==> src/rtl/wormhole_out_ctrl_pkg.sv <==
// Shared flit codes, port indices and state encodings
// for the mesh router output-port controller.
package wormhole_out_ctrl_pkg;

  localparam int NP = 5;

  localparam logic [2:0] FID_HEADER = 3'b001;
  localparam logic [2:0] FID_BODY   = 3'b010;
  localparam logic [2:0] FID_TAIL   = 3'b100;

  localparam int P_L = 0;
  localparam int P_N = 1;
  localparam int P_E = 2;
  localparam int P_W = 3;
  localparam int P_S = 4;

  localparam logic [NP-1:0] PTR_RST = 5'b10000;

  typedef enum logic [1:0] {
    ST_IDLE = 2'b01,
    ST_BUSY = 2'b10
  } state_t;

  function automatic logic [2:0] sel_fid(
    input logic [NP-1:0]   oh,
    input logic [3*NP-1:0] bus
  );
    logic [2:0] f;
    f = '0;
    unique case (1'b1)
      oh[P_L]: f = bus[2:0];
      oh[P_N]: f = bus[5:3];
      oh[P_E]: f = bus[8:6];
      oh[P_W]: f = bus[11:9];
      oh[P_S]: f = bus[14:12];
      default: f = '0;
    endcase
    return f;
  endfunction

endpackage

==> src/rtl/wormhole_out_ctrl_rr_pick5.sv <==
// 5-way rotating-priority picker; the input after ptr
// has top priority, the ptr input itself comes last.
module rr_pick5
  import wormhole_out_ctrl_pkg::*;
(
  input  logic [NP-1:0] req,
  input  logic [NP-1:0] ptr,
  output logic [NP-1:0] winner,
  output logic          any
);

  logic [2:0] pidx;
  logic [3:0] s;

  always_comb begin
    pidx   = 3'(P_S);
    s      = '0;
    winner = '0;
    for (int j = 0; j < NP; j++) begin
      if (ptr[j]) pidx = 3'(j);
    end
    for (int k = 1; k <= NP; k++) begin
      s = {1'b0, pidx} + 4'(k);
      if (s >= 4'(NP)) s = s - 4'(NP);
      if (winner == '0 && req[s[2:0]]) begin
        winner[s[2:0]] = 1'b1;
      end
    end
    any = |req;
  end

endmodule

==> src/rtl/wormhole_out_ctrl.sv <==
// Wormhole output-port controller: round-robin grant, credit
// gating, pop strobes. OUT_CTRL_WATCHDOG_EN adds a stall watchdog.
module wormhole_out_ctrl
  import wormhole_out_ctrl_pkg::*;
#(
  parameter int CREDIT_DEPTH = 4,
  parameter int CW           = 3
`ifdef OUT_CTRL_WATCHDOG_EN
  , parameter int TIMEOUT_CYCLES = 256
`endif
) (
  input  logic            clk,
  input  logic            rst,
  input  logic [NP-1:0]   req,
  input  logic [NP-1:0]   flit_valid,
  input  logic [3*NP-1:0] flit_id_bus,
  input  logic            credit_in,
  output logic [NP-1:0]   grant,
  output logic            idle,
  output logic [NP-1:0]   rd_en,
  output logic            wr_out,
  output logic [CW-1:0]   credit_cnt,
  output logic            credit_err
`ifdef OUT_CTRL_WATCHDOG_EN
  , output logic          wd_timeout
`endif
);

  state_t        state;
  state_t        state_n;
  logic [NP-1:0] grant_n;
  logic [NP-1:0] rr_ptr;
  logic [NP-1:0] ptr_n;
  logic [NP-1:0] pick_ptr;
  logic [NP-1:0] winner;
  logic          any;
  logic          busy;
  logic          can_send;
  logic [2:0]    g_fid;
  logic          tail_rel;
  logic          rel;
  logic [CW-1:0] credit_n;
  logic          err_n;

  assign busy     = (state == ST_BUSY);
  assign can_send = busy && (credit_cnt != '0);
  assign rd_en    = can_send ? (grant & flit_valid) : '0;
  assign wr_out   = |rd_en;
  assign g_fid    = sel_fid(grant, flit_id_bus);
  assign tail_rel = wr_out && (g_fid == FID_TAIL);

  // On release the finished input becomes the pointer so it ranks last.
  assign pick_ptr = busy ? grant : rr_ptr;

  rr_pick5 u_pick (
    .req    (req),
    .ptr    (pick_ptr),
    .winner (winner),
    .any    (any)
  );

`ifdef OUT_CTRL_WATCHDOG_EN
  localparam int SW = $clog2(TIMEOUT_CYCLES + 1);

  logic [SW-1:0] stall_cnt;
  logic          wd_fire;

  assign wd_fire = busy && !wr_out
                && (stall_cnt == SW'(TIMEOUT_CYCLES - 1));
  assign rel     = tail_rel || wd_fire;

  always_ff @(posedge clk) begin
    if (rst) begin
      stall_cnt  <= '0;
      wd_timeout <= 1'b0;
    end else begin
      wd_timeout <= wd_fire;
      if (!busy || wr_out || wd_fire) begin
        stall_cnt <= '0;
      end else begin
        stall_cnt <= stall_cnt + SW'(1);
      end
    end
  end
`else
  assign rel = tail_rel;
`endif

  always_comb begin
    state_n = state;
    grant_n = grant;
    ptr_n   = rr_ptr;
    unique case (state)
      ST_IDLE: begin
        if (any) begin
          grant_n = winner;
          state_n = ST_BUSY;
        end
      end
      ST_BUSY: begin
        if (rel) begin
          ptr_n = grant;
          if (any) begin
            grant_n = winner;
          end else begin
            grant_n = '0;
            state_n = ST_IDLE;
          end
        end
      end
      default: begin
        state_n = ST_IDLE;
        grant_n = '0;
      end
    endcase
  end

  always_comb begin
    credit_n = credit_cnt;
    err_n    = credit_err;
    case ({wr_out, credit_in})
      2'b10: credit_n = credit_cnt - CW'(1);
      2'b01: begin
        if (credit_cnt == CW'(CREDIT_DEPTH)) begin
          err_n = 1'b1;
        end else begin
          credit_n = credit_cnt + CW'(1);
        end
      end
      default: credit_n = credit_cnt;
    endcase
  end

  always_ff @(posedge clk) begin
    if (rst) begin
      state      <= ST_IDLE;
      grant      <= '0;
      idle       <= 1'b1;
      rr_ptr     <= PTR_RST;
      credit_cnt <= CW'(CREDIT_DEPTH);
      credit_err <= 1'b0;
    end else begin
      state      <= state_n;
      grant      <= grant_n;
      idle       <= (grant_n == '0);
      rr_ptr     <= ptr_n;
      credit_cnt <= credit_n;
      credit_err <= err_n;
    end
  end

endmodule

==> config.mk <==
export PLATFORM = asap7
export DESIGN_NAME = wormhole_out_ctrl
export DESIGN_NICKNAME = d
export VERILOG_FILES = /design/src/rtl/wormhole_out_ctrl_pkg.sv /design/src/rtl/wormhole_out_ctrl_rr_pick5.sv /design/src/rtl/wormhole_out_ctrl.sv
export SDC_FILE = /design/constraint.sdc
export NUM_CORES = 1
export LEC_CHECK = 0
export BUFFER_PORTS_ARGS = -buffer_cell BUFx2_ASAP7_75t_R
export CAP_MARGIN = 20
export CELL_PAD_IN_SITES_DETAIL_PLACEMENT = 1
export CELL_PAD_IN_SITES_GLOBAL_PLACEMENT = 1
export CORE_ASPECT_RATIO = 1.25
export CORE_MARGIN = 1.5
export CORE_UTILIZATION = 35
export CORNER = BC
export DETAILED_ROUTE_END_ITERATION = 7
export PLACE_DENSITY = 0.71
export SYNTH_ARGS = -nofsm -noshare
export SYNTH_HDL_FRONTEND = slang
export SYNTH_SLANG_ARGS = --single-unit
==> constraint.sdc <==
# times in ps, capacitances in fF
create_clock -name clk -period 480 [get_ports clk]
set_clock_uncertainty 20 [all_clocks]
set_input_delay 48 -clock clk [delete_from_list [all_inputs] [get_ports clk]]
set_output_delay 48 -clock clk [all_outputs]
set_load 2 [all_outputs]
# ---- Yosys cells after proc, flatten, opt, wreduce, memory -nomap -nowiden
# Index checks and enable logic that the tools add are counted.
dict set report op_classes {
  addsub 12
  order_cmp 15
  eq_ne 10
  n_mux 48
  bitwise_logic 5
  n_reduce_logical 24
}
# op n
set ops {}
lappend ops {{2-to-1 mux 5 bit} 10}
lappend ops {{2-to-1 mux 3 bit} 11}
lappend ops {{logical NOT 5 bit} 5}
lappend ops {{greater-or-equal comparator 4 x 3 -> 1 bit, second input constant} 5}
lappend ops {{less-than comparator 3 x 4 -> 1 bit, second input constant} 5}
lappend ops {{bitwise OR 5 bit} 4}
lappend ops {{binary-select mux 1 bit (select 3 bit)} 5}
lappend ops {{demux 1 bit (select 3 bit)} 5}
lappend ops {{greater-or-equal comparator 3 x 1 -> 1 bit, second input constant} 5}
lappend ops {{case mux 3 bit (5 select lines)} 1}
lappend ops {{subtractor 3 bit, second input constant} 5}
lappend ops {{logical AND 1 bit} 11}
lappend ops {{2-to-1 mux 1 bit} 10}
lappend ops {{case mux 5 bit (2 select lines)} 1}
lappend ops {{OR reduction 5 bit} 2}
lappend ops {{adder 3 x 2 -> 4 bit, second input constant} 2}
lappend ops {{adder 3 x 3 -> 4 bit, second input constant} 2}
lappend ops {{equality test 3 bit, second input constant} 2}
lappend ops {{2-to-1 mux 2 bit} 3}
lappend ops {{inequality test 2 bit, second input constant} 3}
lappend ops {{case mux 3 bit (2 select lines)} 1}
lappend ops {{AND reduction 2 bit} 3}
lappend ops {{AND 5 bit} 1}
lappend ops {{adder 3 x 1 -> 4 bit, second input constant} 1}
lappend ops {{9 further kinds} 11}
dict set report totals {
  regBits 17
  input_bits 28
  output_inout_bits 16
  elab_cells 120
}

# ---- Longest topological paths before layout
# Gate-level depths: netlist (run 1).
dict set report logic_depth {
  word_depth 31
  ltp_mapped 15
  mapped_depth_nobuf 13
}

# ---- Modules after synthesis
# From an unflattened synthesis (run 1), not the netlist that was laid out.
dict set report hier_totals {
  hier_cells 257
  area_unflattened_um2 28.518
}
# module instances cells_per_inst area_per_inst_um2 seq_area_each_um2
set modules_own_cells {}
lappend modules_own_cells {wormhole_out_ctrl 1 131 15.994 4.957}
lappend modules_own_cells {rr_pick5 1 126 12.524 0.000}

# ---- Worst setup path before layout (run 1)
# No wires, ideal clock.
dict set report synth_path {
  kind {register -> register}
  from {register state[0]}
  to {register grant[1]}
  setup_time_ps 15.2
  t_arrival_ps 357.6
  required_ps 444.8
  path_slack_ps 87.1
  path_stages_with_launch 15
  path_buffers 1
  synth_period_minus_slack_ps 392.9
  cell_sequence {DFFHQNx1 INVx4 BUFx6f OR4x1 AO222x2 OA211x2 OA21x2 AO221x1 OR4x1 OR3x1 AND3x2 AO21x1 OR3x1 OA211x2 NOR2x1}
}
dict set report synth_via {
  elab_chain_len 30
  elab_cells_between_ends 88
  cone_classes {add/sub (10); order compare (15); eq/ne (2); mux (41); bitwise (4); reduce/logical (16)}
}
# element line
set synth_lines {}
lappend synth_lines {{start: declaration} wormhole_out_ctrl.sv:29} ;# state_t state;
lappend synth_lines {{start signal: assignment} wormhole_out_ctrl.sv:143} ;# state <= state_n;
lappend synth_lines {{equality test 2 bit} {wormhole_out_ctrl.sv:45, wormhole_out_ctrl.sv:93}}
lappend synth_lines {{2-to-1 mux 5 bit} wormhole_out_ctrl.sv:53} ;# assign pick_ptr = busy ? grant : rr_ptr;
lappend synth_lines {{2-to-1 mux 3 bit (5 in a row)} wormhole_out_ctrl_rr_pick5.sv:20} ;# if (ptr[j]) pidx = 3'(j);
lappend synth_lines {{adder 3 x 1 -> 4 bit} wormhole_out_ctrl_rr_pick5.sv:23} ;# s = {1'b0, pidx} + 4'(k);
lappend synth_lines {{greater-or-equal comparator 4 x 3 -> 1 bit / subtractor 3 bit (equally long branches)} wormhole_out_ctrl_rr_pick5.sv:24} ;# if (s >= 4'(NP)) s = s - 4'(NP);
lappend synth_lines {{2-to-1 mux 3 bit} wormhole_out_ctrl_rr_pick5.sv:24}
lappend synth_lines {{less-than comparator 3 x 4 -> 1 bit (not written as such) / greater-or-equal comparator 3 x 1 -> 1 bit (equally long branches)} wormhole_out_ctrl_rr_pick5.sv:26} ;# winner[s[2:0]] = 1'b1;
lappend synth_lines {{logical AND 1 bit (not written as such)} wormhole_out_ctrl_rr_pick5.sv:26}
lappend synth_lines {{[... 10 more ...]} n/a}
lappend synth_lines {{logical AND 1 bit} wormhole_out_ctrl_rr_pick5.sv:25} ;# if (winner == '0 && req[s[2:0]]) begin
lappend synth_lines {{2-to-1 mux 5 bit} wormhole_out_ctrl_rr_pick5.sv:25}
lappend synth_lines {{logical NOT 5 bit} wormhole_out_ctrl_rr_pick5.sv:25}
lappend synth_lines {{logical AND 1 bit} wormhole_out_ctrl_rr_pick5.sv:25}
lappend synth_lines {{2-to-1 mux 5 bit} wormhole_out_ctrl_rr_pick5.sv:25}
lappend synth_lines {{2-to-1 mux 5 bit} wormhole_out_ctrl.sv:103} ;# if (any) begin
lappend synth_lines {{2-to-1 mux 5 bit} wormhole_out_ctrl.sv:101} ;# if (rel) begin
lappend synth_lines {{case mux 5 bit (2 select lines) *} wormhole_out_ctrl.sv:93} ;# unique case (state)
lappend synth_lines {{end signal: assignment} wormhole_out_ctrl.sv:144} ;# grant <= grant_n;
lappend synth_lines {{end: declaration} wormhole_out_ctrl.sv:18} ;# output logic [NP-1:0] grant,
# Mark *: on every way between the ends. The rest lies on a longest branch, timed or not. The select of a mux whose other input is x is not followed.
# A chain may end at the register's enable or synchronous reset.

# ---- Final worst setup path (run 1)
# Ends and elaborated chain as after synthesis.

==> flow_metrics.py, run 1 <==
metrics = {
    "outcome": {
        "outcome": "completed",
    },
    "synth": {
        "synth_comb_area_leader": "compound AO/OA/AOI/OAI gates",
        "synth_xor_area_frac": 0.0113,
        "syn_area_per_cell_um2": 0.117,
        "synthAdderAreaFrac": 0,
        "synth-seq-area-share": 0.174,
        "async_flop_share": 0,
        "synth_warnings": 1,
        "postSynthNetCount": 271,
        "synth-compound-area-share": 0.428,
        "ys_ff_latch": 17,
        "synth-main-ff-cell": "DFFHQNx1",
        "syn_area_um2": 28.5,
        "synthSimpleGateAreaFrac": 0.321,
        "ys_types": 38,
        "postSynthCellCount": 243,
    },
    "drt": {
        "remaining_drc_errors": 0,
        "totalWireLength_um": 772,
        "wl_m3_um": 380,
        "num_vias": 2591,
        "wl_per_cell_um": 2.17,
        "dr.pass1.iters": 3,
        "m2_length_um": 287,
        "viasPerCell": 7.30,
        "ant_nets": 0,
        "routed-wl-m4_um": 83,
        "first_iter_violations": 68,
    },
    "timing": {
        "rsz0062_at_grt": "false",
        "post-route-min-period_ps": 439,
        "tns_ps": 0,
        "tightest_slew_ps": 103,
        "slew_violations": 0,
        "hold_violations": 0,
        "fmax_mhz": 2280,
        "setup_violations": 0,
        "finalCritPeriodShare": 0.915,
        "max_slew_margin": 0.677,
        "setup_ws_ps": 40.7,
    },
    "floorplan": {
        "start_util": 0.364,
        "dieHeight_um": 13.1,
        "core_area_um2": 78.2,
        "die-area_um2": 145,
        "num_rows": 36,
        "die_w_um": 11.1,
        "io_pins": 44,
    },
    "flow_run": {
        "drv_cap": 0,
    },
    "global_routing": {
        "overflow": 0,
        "grt_max_degree": 16,
        "grt_util_all_layers": 0.0643,
        "grt_pass1_wl_um": 1220,
        "grt_pass1_vias": 2468,
    },
    "cts": {
        "postCtsSetupRepairBufs": 0,
        "cts_hold_buf": 0,
        "clk_path_buf_depth": 2,
        "cts_sinks": 17,
        "cts_tree": "built",
        "clk_latency_ps": 35,
        "htree_levels": 1,
        "numCtsBuffers": 3,
        "ctsRootBufferMaster": "BUFx2",
        "postCtsResizedCells": 0,
        "path_clk_slew_ps": 25,
    },
    "pwr": {
        "power_density_nw_per_um2": 5530,
        "p_seq_frac": 0.332,
        "p_clk_frac": 0.297,
        "p_comb_frac": 0.371,
        "max-vdd-ir-drop_uv": 1590,
        "leakage_nw": 22.1,
        "power.switching_mw": 0.0621,
        "internal_power_mw": 0.125,
        "power.share.switching": 0.332,
    },
    "layout": {
        "antenna_cells": 0,
        "final_cell_mix": "BUFx2 (46), OA211x2 (19), INVx1 (18), OA21x2 (18), DFFHQNx1 (17)",
        "drive_above_1_share": 0.445,
        "synthToLayoutAreaGrowth_pct": 18.7,
        "mostFrequentLayoutCell": "BUFx2",
        "nets": 312,
    },
    "placement": {
        "globalplace.congestion": 0.602,
        "pre_cts_ws_ps": 42.9,
        "dpl.hpwl_um": 631,
        "portBuffers": 43,
    },
    "worst_setup_path": {
        "end_kind": "register",
        "cp.required_ps": 487,
        "start_kind": "register",
        "cp_max_fo": 13,
        "cp_data_arrival_time_ps": 446,
        "path_class": "register to register",
    },
    "min_path": {
        "hold_path_class": "primary input to register",
    },
}
[layout make-up]
| type | count | area [um2] |
|---|---|---|
| repair buffers | 45 | 3.31 |
| flip-flops and latches | 17 | 4.96 |
| fillers | 553 | 44.4 |
| well taps | 72 | 2.10 |
| inverters | 23 | 1.11 |
| multi-input cells | 194 | 21.7 |
| clock buffers | 4 | 0.656 |
[worst max-delay path, cell delays in order, from the launching register on]
cell,delay (ps)
DFFHQNx1,61
BUFx3,27
AND4x1,33
AOI211x1,35
OA211x2,45
AO21x1,20
AO32x1,28
OR4x1,39
OR3x1,26
AND3x2,18
AO21x1,20
OR3x1,21
OA211x2,25
NOR2x1,8
[worst paths after layout]
| check | cells past startpoint | endpoint | from | slack, ps |
|---|---|---|---|---|
| min | 2 | credit_err$_SDFFE_PP0P_ | rst | 12 |
| max | 13 | grant[1]$_SDFF_PP0_ | state[0]$_SDFFE_PP1P_ | 41 |
| min reg2reg | 1 | credit_err$_SDFFE_PP0P_ | credit_err$_SDFFE_PP0P_ | 17 |
| max reg2reg | 13 | grant[1]$_SDFF_PP0_ | state[0]$_SDFFE_PP1P_ | 41 |
[Yosys cell counts (2+ instances only)]
cell | instances | area share
OA211x2 | 19 | 0.078
INVx1 | 18 | 0.028
OA21x2 | 18 | 0.065
DFFHQNx1 | 17 | 0.17
NAND2x1 | 16 | 0.049
AO21x1 | 15 | 0.046
OR3x1 | 14 | 0.043
AND3x1 | 11 | 0.034
NOR2x1 | 11 | 0.034
AND2x2 | 10 | 0.031
OR2x2 | 10 | 0.031
OR4x1 | 10 | 0.036
AOI21x1 | 8 | 0.033
AO221x1 | 7 | 0.036
BUFx2 | 7 | 0.018
AND4x1 | 6 | 0.022
AO211x2 | 5 | 0.041
OAI21x1 | 5 | 0.020
INVx2 | 4 | 0.0082
AO22x1 | 3 | 0.014
AOI211x1 | 3 | 0.018
AOI221x1 | 3 | 0.022
NOR3x1 | 3 | 0.017
AO222x2 | 2 | 0.012
AO31x2 | 2 | 0.016
AO32x1 | 2 | 0.0082
OR5x1 | 2 | 0.0082
XNOR2x2 | 2 | 0.011
[cell families (layout without fill, tap and decap cells)]
logic type / Yosys count / count (layout)
AOI/OAI and AO/OA: 95 / 95
xor gates and xnor gates: 2 / 2
buffers and inverters: 32 / 72
and+or+nand+nor: 97 / 97
DFF: 17 / 17
[metrics by stage]
| step | util | hold slack, ps | std cells | cell area (um2) | power, mW |
|---|---|---|---|---|---|
| 6_report | 0.432 | 11.9 | 355 | 33.8 | 0.187 |
| 5_1_grt | 0.432 | 12.1 | 355 | 33.8 | 0.192 |
| 4_1_cts | 0.432 | 11.1 | 355 | 33.8 | 0.188 |
| 3_5_place_dp | 0.424 | 16.6 | 351 | 33.1 | 0.133 |
| 3_3_place_gp | 0.424 | 16.5 | 351 | 33.1 | 0.133 |
| 2_1_floorplan | - | 15.3 | 243 | 28.5 | 0.120 |
[power groups by stage]
stage | registers, mW | clock network, mW | logic (mW)
floorplan | 0.0638 | 0 | 0.0566
global placement | 0.0642 | 0 | 0.0689
detailed placement | 0.0642 | 0 | 0.0691
CTS | 0.0621 | 0.0563 | 0.0693
global route | 0.0623 | 0.0576 | 0.0724
finish | 0.0620 | 0.0554 | 0.0694
[sequential cells by signal (all words and copies together) (netlist names)]
name        flops
grant           5
state           2
credit_err      1
idle            1
rr_ptr          5
credit_cnt      3
[metal layers]
layer  global-route usage  share of wire
M2                  0.126           0.37
M3                  0.137           0.49
M4                 0.0306           0.11
M5                 0.0180          0.026
M6                      0              0
M7                      0              0
(Power assumes the default switching activity.)
==> inputs of run 2 (changes only) <==
--- a/config.mk
+++ b/config.mk
@@ -13,6 +13,7 @@
 export CORE_MARGIN = 1.5
 export CORE_UTILIZATION = 35
 export CORNER = BC
+export CTS_BUF_LIST = BUFx4_ASAP7_75t_R
 export DETAILED_ROUTE_END_ITERATION = 7
 export PLACE_DENSITY = 0.71
 export SYNTH_ARGS = -nofsm -noshare
==> run 2 against run 1 <==
Compared with the run above: final cell count stayed put; clock power is 36% lower; flip-flop and latch count stayed put; combinational power hardly changed; power is 11% lower; critical path type unchanged; final area is 0.78% lower; die area stayed put; largest cell class unchanged; hold slack worse by 3.3 ps; count of clock-buffer cells in the layout is 1 lower.
==> flow_metrics.py, run 2 (synthesis gave the netlist of run 1 again) <==
metrics = {
    "pwr": {
        "p_comb_frac": 0.414,
        "p_seq_frac": 0.373,
        "p_clk_frac": 0.213,
        "power_density_nw_per_um2": 4990,
        "power.switching_mw": 0.0620,
        "max-vdd-ir-drop_uv": 1520,
        "leakage_nw": 21.8,
        "p_total_mw": 0.167,
        "internal_power_mw": 0.105,
        "power.share.switching": 0.371,
    },
    "global_routing": {
        "overflow": 0,
        "grt_max_degree": 16,
        "grt_pass1_wl_um": 1210,
        "grt_pass1_vias": 2450,
        "grt_util_all_layers": 0.0642,
    },
    "cts": {
        "htree_levels": 1,
        "postCtsSetupRepairBufs": 0,
        "path_clk_slew_ps": 17,
        "ctsRootBufferMaster": "BUFx4",
        "numCtsBuffers": 3,
        "cts_hold_buf": 0,
        "clk_path_buf_depth": 2,
        "cts_sinks": 17,
        "clk_latency_ps": 39,
        "postCtsResizedCells": 0,
        "cts_tree": "built",
    },
    "min_path": {
        "hold_path_depth": 2,
        "hold_end": "credit_err$_SDFFE_PP0P_",
        "hold_path_class": "primary input to register",
        "min_from": "rst",
    },
    "drt": {
        "remaining_drc_errors": 0,
        "ant_nets": 0,
        "viasPerCell": 7.35,
        "dr.pass1.iters": 3,
        "wl_per_cell_um": 2.15,
        "totalWireLength_um": 765,
        "num_vias": 2608,
        "first_iter_violations": 72,
    },
    "timing": {
        "fmax_mhz": 2280,
        "tightest_slew_ps": 103,
        "fin_hold_ws_ps": 8.63,
        "post-route-min-period_ps": 438,
        "max_slew_margin": 0.679,
        "finalCritPeriodShare": 0.912,
        "hold_violations": 0,
        "setup_ws_ps": 42.2,
        "rsz0062_at_grt": "false",
        "setup_violations": 0,
        "slew_violations": 0,
        "tns_ps": 0,
    },
    "layout": {
        "post-route-util": 0.429,
        "reg_top3": "grant x5, rr_ptr x5, credit_cnt x3",
        "drive_above_1_share": 0.445,
        "nets": 312,
        "final_cell_mix": "BUFx2 (43), OA211x2 (19), INVx1 (18), OA21x2 (18), DFFHQNx1 (17)",
        "synthToLayoutAreaGrowth_pct": 17.8,
        "regArea_um2": 4.96,
        "antenna_cells": 0,
        "fill_cells": 549,
        "multiInputGateArea_um2": 21.7,
        "mostFrequentLayoutCell": "BUFx2",
    },
    "floorplan": {
        "io_pins": 44,
        "die_w_um": 11.1,
        "core_area_um2": 78.2,
        "dieHeight_um": 13.1,
        "start_util": 0.364,
        "die-area_um2": 145,
        "num_rows": 36,
    },
    "placement": {
        "pre_cts_ws_ps": 42.9,
        "dpl.hpwl_um": 631,
        "portBuffers": 43,
        "globalplace.congestion": 0.602,
    },
    "worst_setup_path": {
        "cp_max_fo": 13,
        "cp_data_arrival_time_ps": 449,
        "reg2reg_slack_ps": 42,
        "start_kind": "register",
        "path_class": "register to register",
        "r2r-start": "state[0]$_SDFFE_PP1P_",
        "r2r-end": "grant[1]$_SDFF_PP0_",
        "worstRegToRegCells": 13,
        "end_kind": "register",
        "cp.required_ps": 491,
    },
    "flow_run": {
        "drv_cap": 0,
    },
    "outcome": {
        "outcome": "completed",
    },
}
run 2: per-layer routing:
metal,part of all wire,global-route usage,wire (um)
M7,0,0,0
M6,0,0,0
M5,0.026,0.0171,20
M4,0.11,0.0314,87
M3,0.49,0.136,376
M2,0.37,0.127,280
run 2: critical path, cell delays in order, from the launching register on:
cell and delay [ps]:
DFFHQNx1 60, BUFx3 27, AND4x1 33, AOI211x1 35, OA211x2 45, AO21x1 20, AO32x1 28, OR4x1 39
OR3x1 26, AND3x2 18, AO21x1 20, OR3x1 21, OA211x2 25, NOR2x1 8
run 2: worst max-delay path by stage:
| stage | from | end | slack (ps) | cells past startpoint |
|---|---|---|---|---|
| 6_report | state[0]$_SDFFE_PP1P_ | grant[1]$_SDFF_PP0_ | 42 | 13 |
| 2_1_floorplan | state[0]$_SDFFE_PP1P_ | grant[1]$_SDFF_PP0_ | 87 | 14 |
| 5_1_grt | state[0]$_SDFFE_PP1P_ | grant[1]$_SDFF_PP0_ | 30 | 13 |
| 4_1_cts | state[0]$_SDFFE_PP1P_ | grant[1]$_SDFF_PP0_ | 46 | 13 |
| 3_3_place_gp | state[0]$_SDFFE_PP1P_ | idle$_SDFF_PP1_ | 48 | 13 |
| 3_5_place_dp | state[0]$_SDFFE_PP1P_ | idle$_SDFF_PP1_ | 43 | 13 |
run 2: final cells by class:
type                            instances  area share
Multi-Input combinational cell        194       0.646
Sequential cell                        17       0.148
Timing Repair Buffer                   45      0.0987
Tap cell                               72      0.0626
Inverter                               23      0.0331
Clock buffer                            3     0.00913
Clock inverter                          1     0.00261
run 2: per-stage QoR:
| stage | area [um2] | instances |
|---|---|---|
| after CTS | 33.5 | 355 |
| after floorplan | 28.5 | 243 |
| final | 33.5 | 355 |
| after detailed placement | 33.1 | 351 |
| after global placement | 33.1 | 351 |
| after global routing | 33.5 | 355 |
run 2: power by group through the flow:
stage	registers, mW	logic, mW	clock network (mW)
floorplan	0.0638	0.0566	0
global placement	0.0642	0.0689	0
detailed placement	0.0642	0.0691	0
CTS	0.0623	0.0693	0.0365
global route	0.0624	0.0725	0.0380
finish	0.0623	0.0693	0.0356
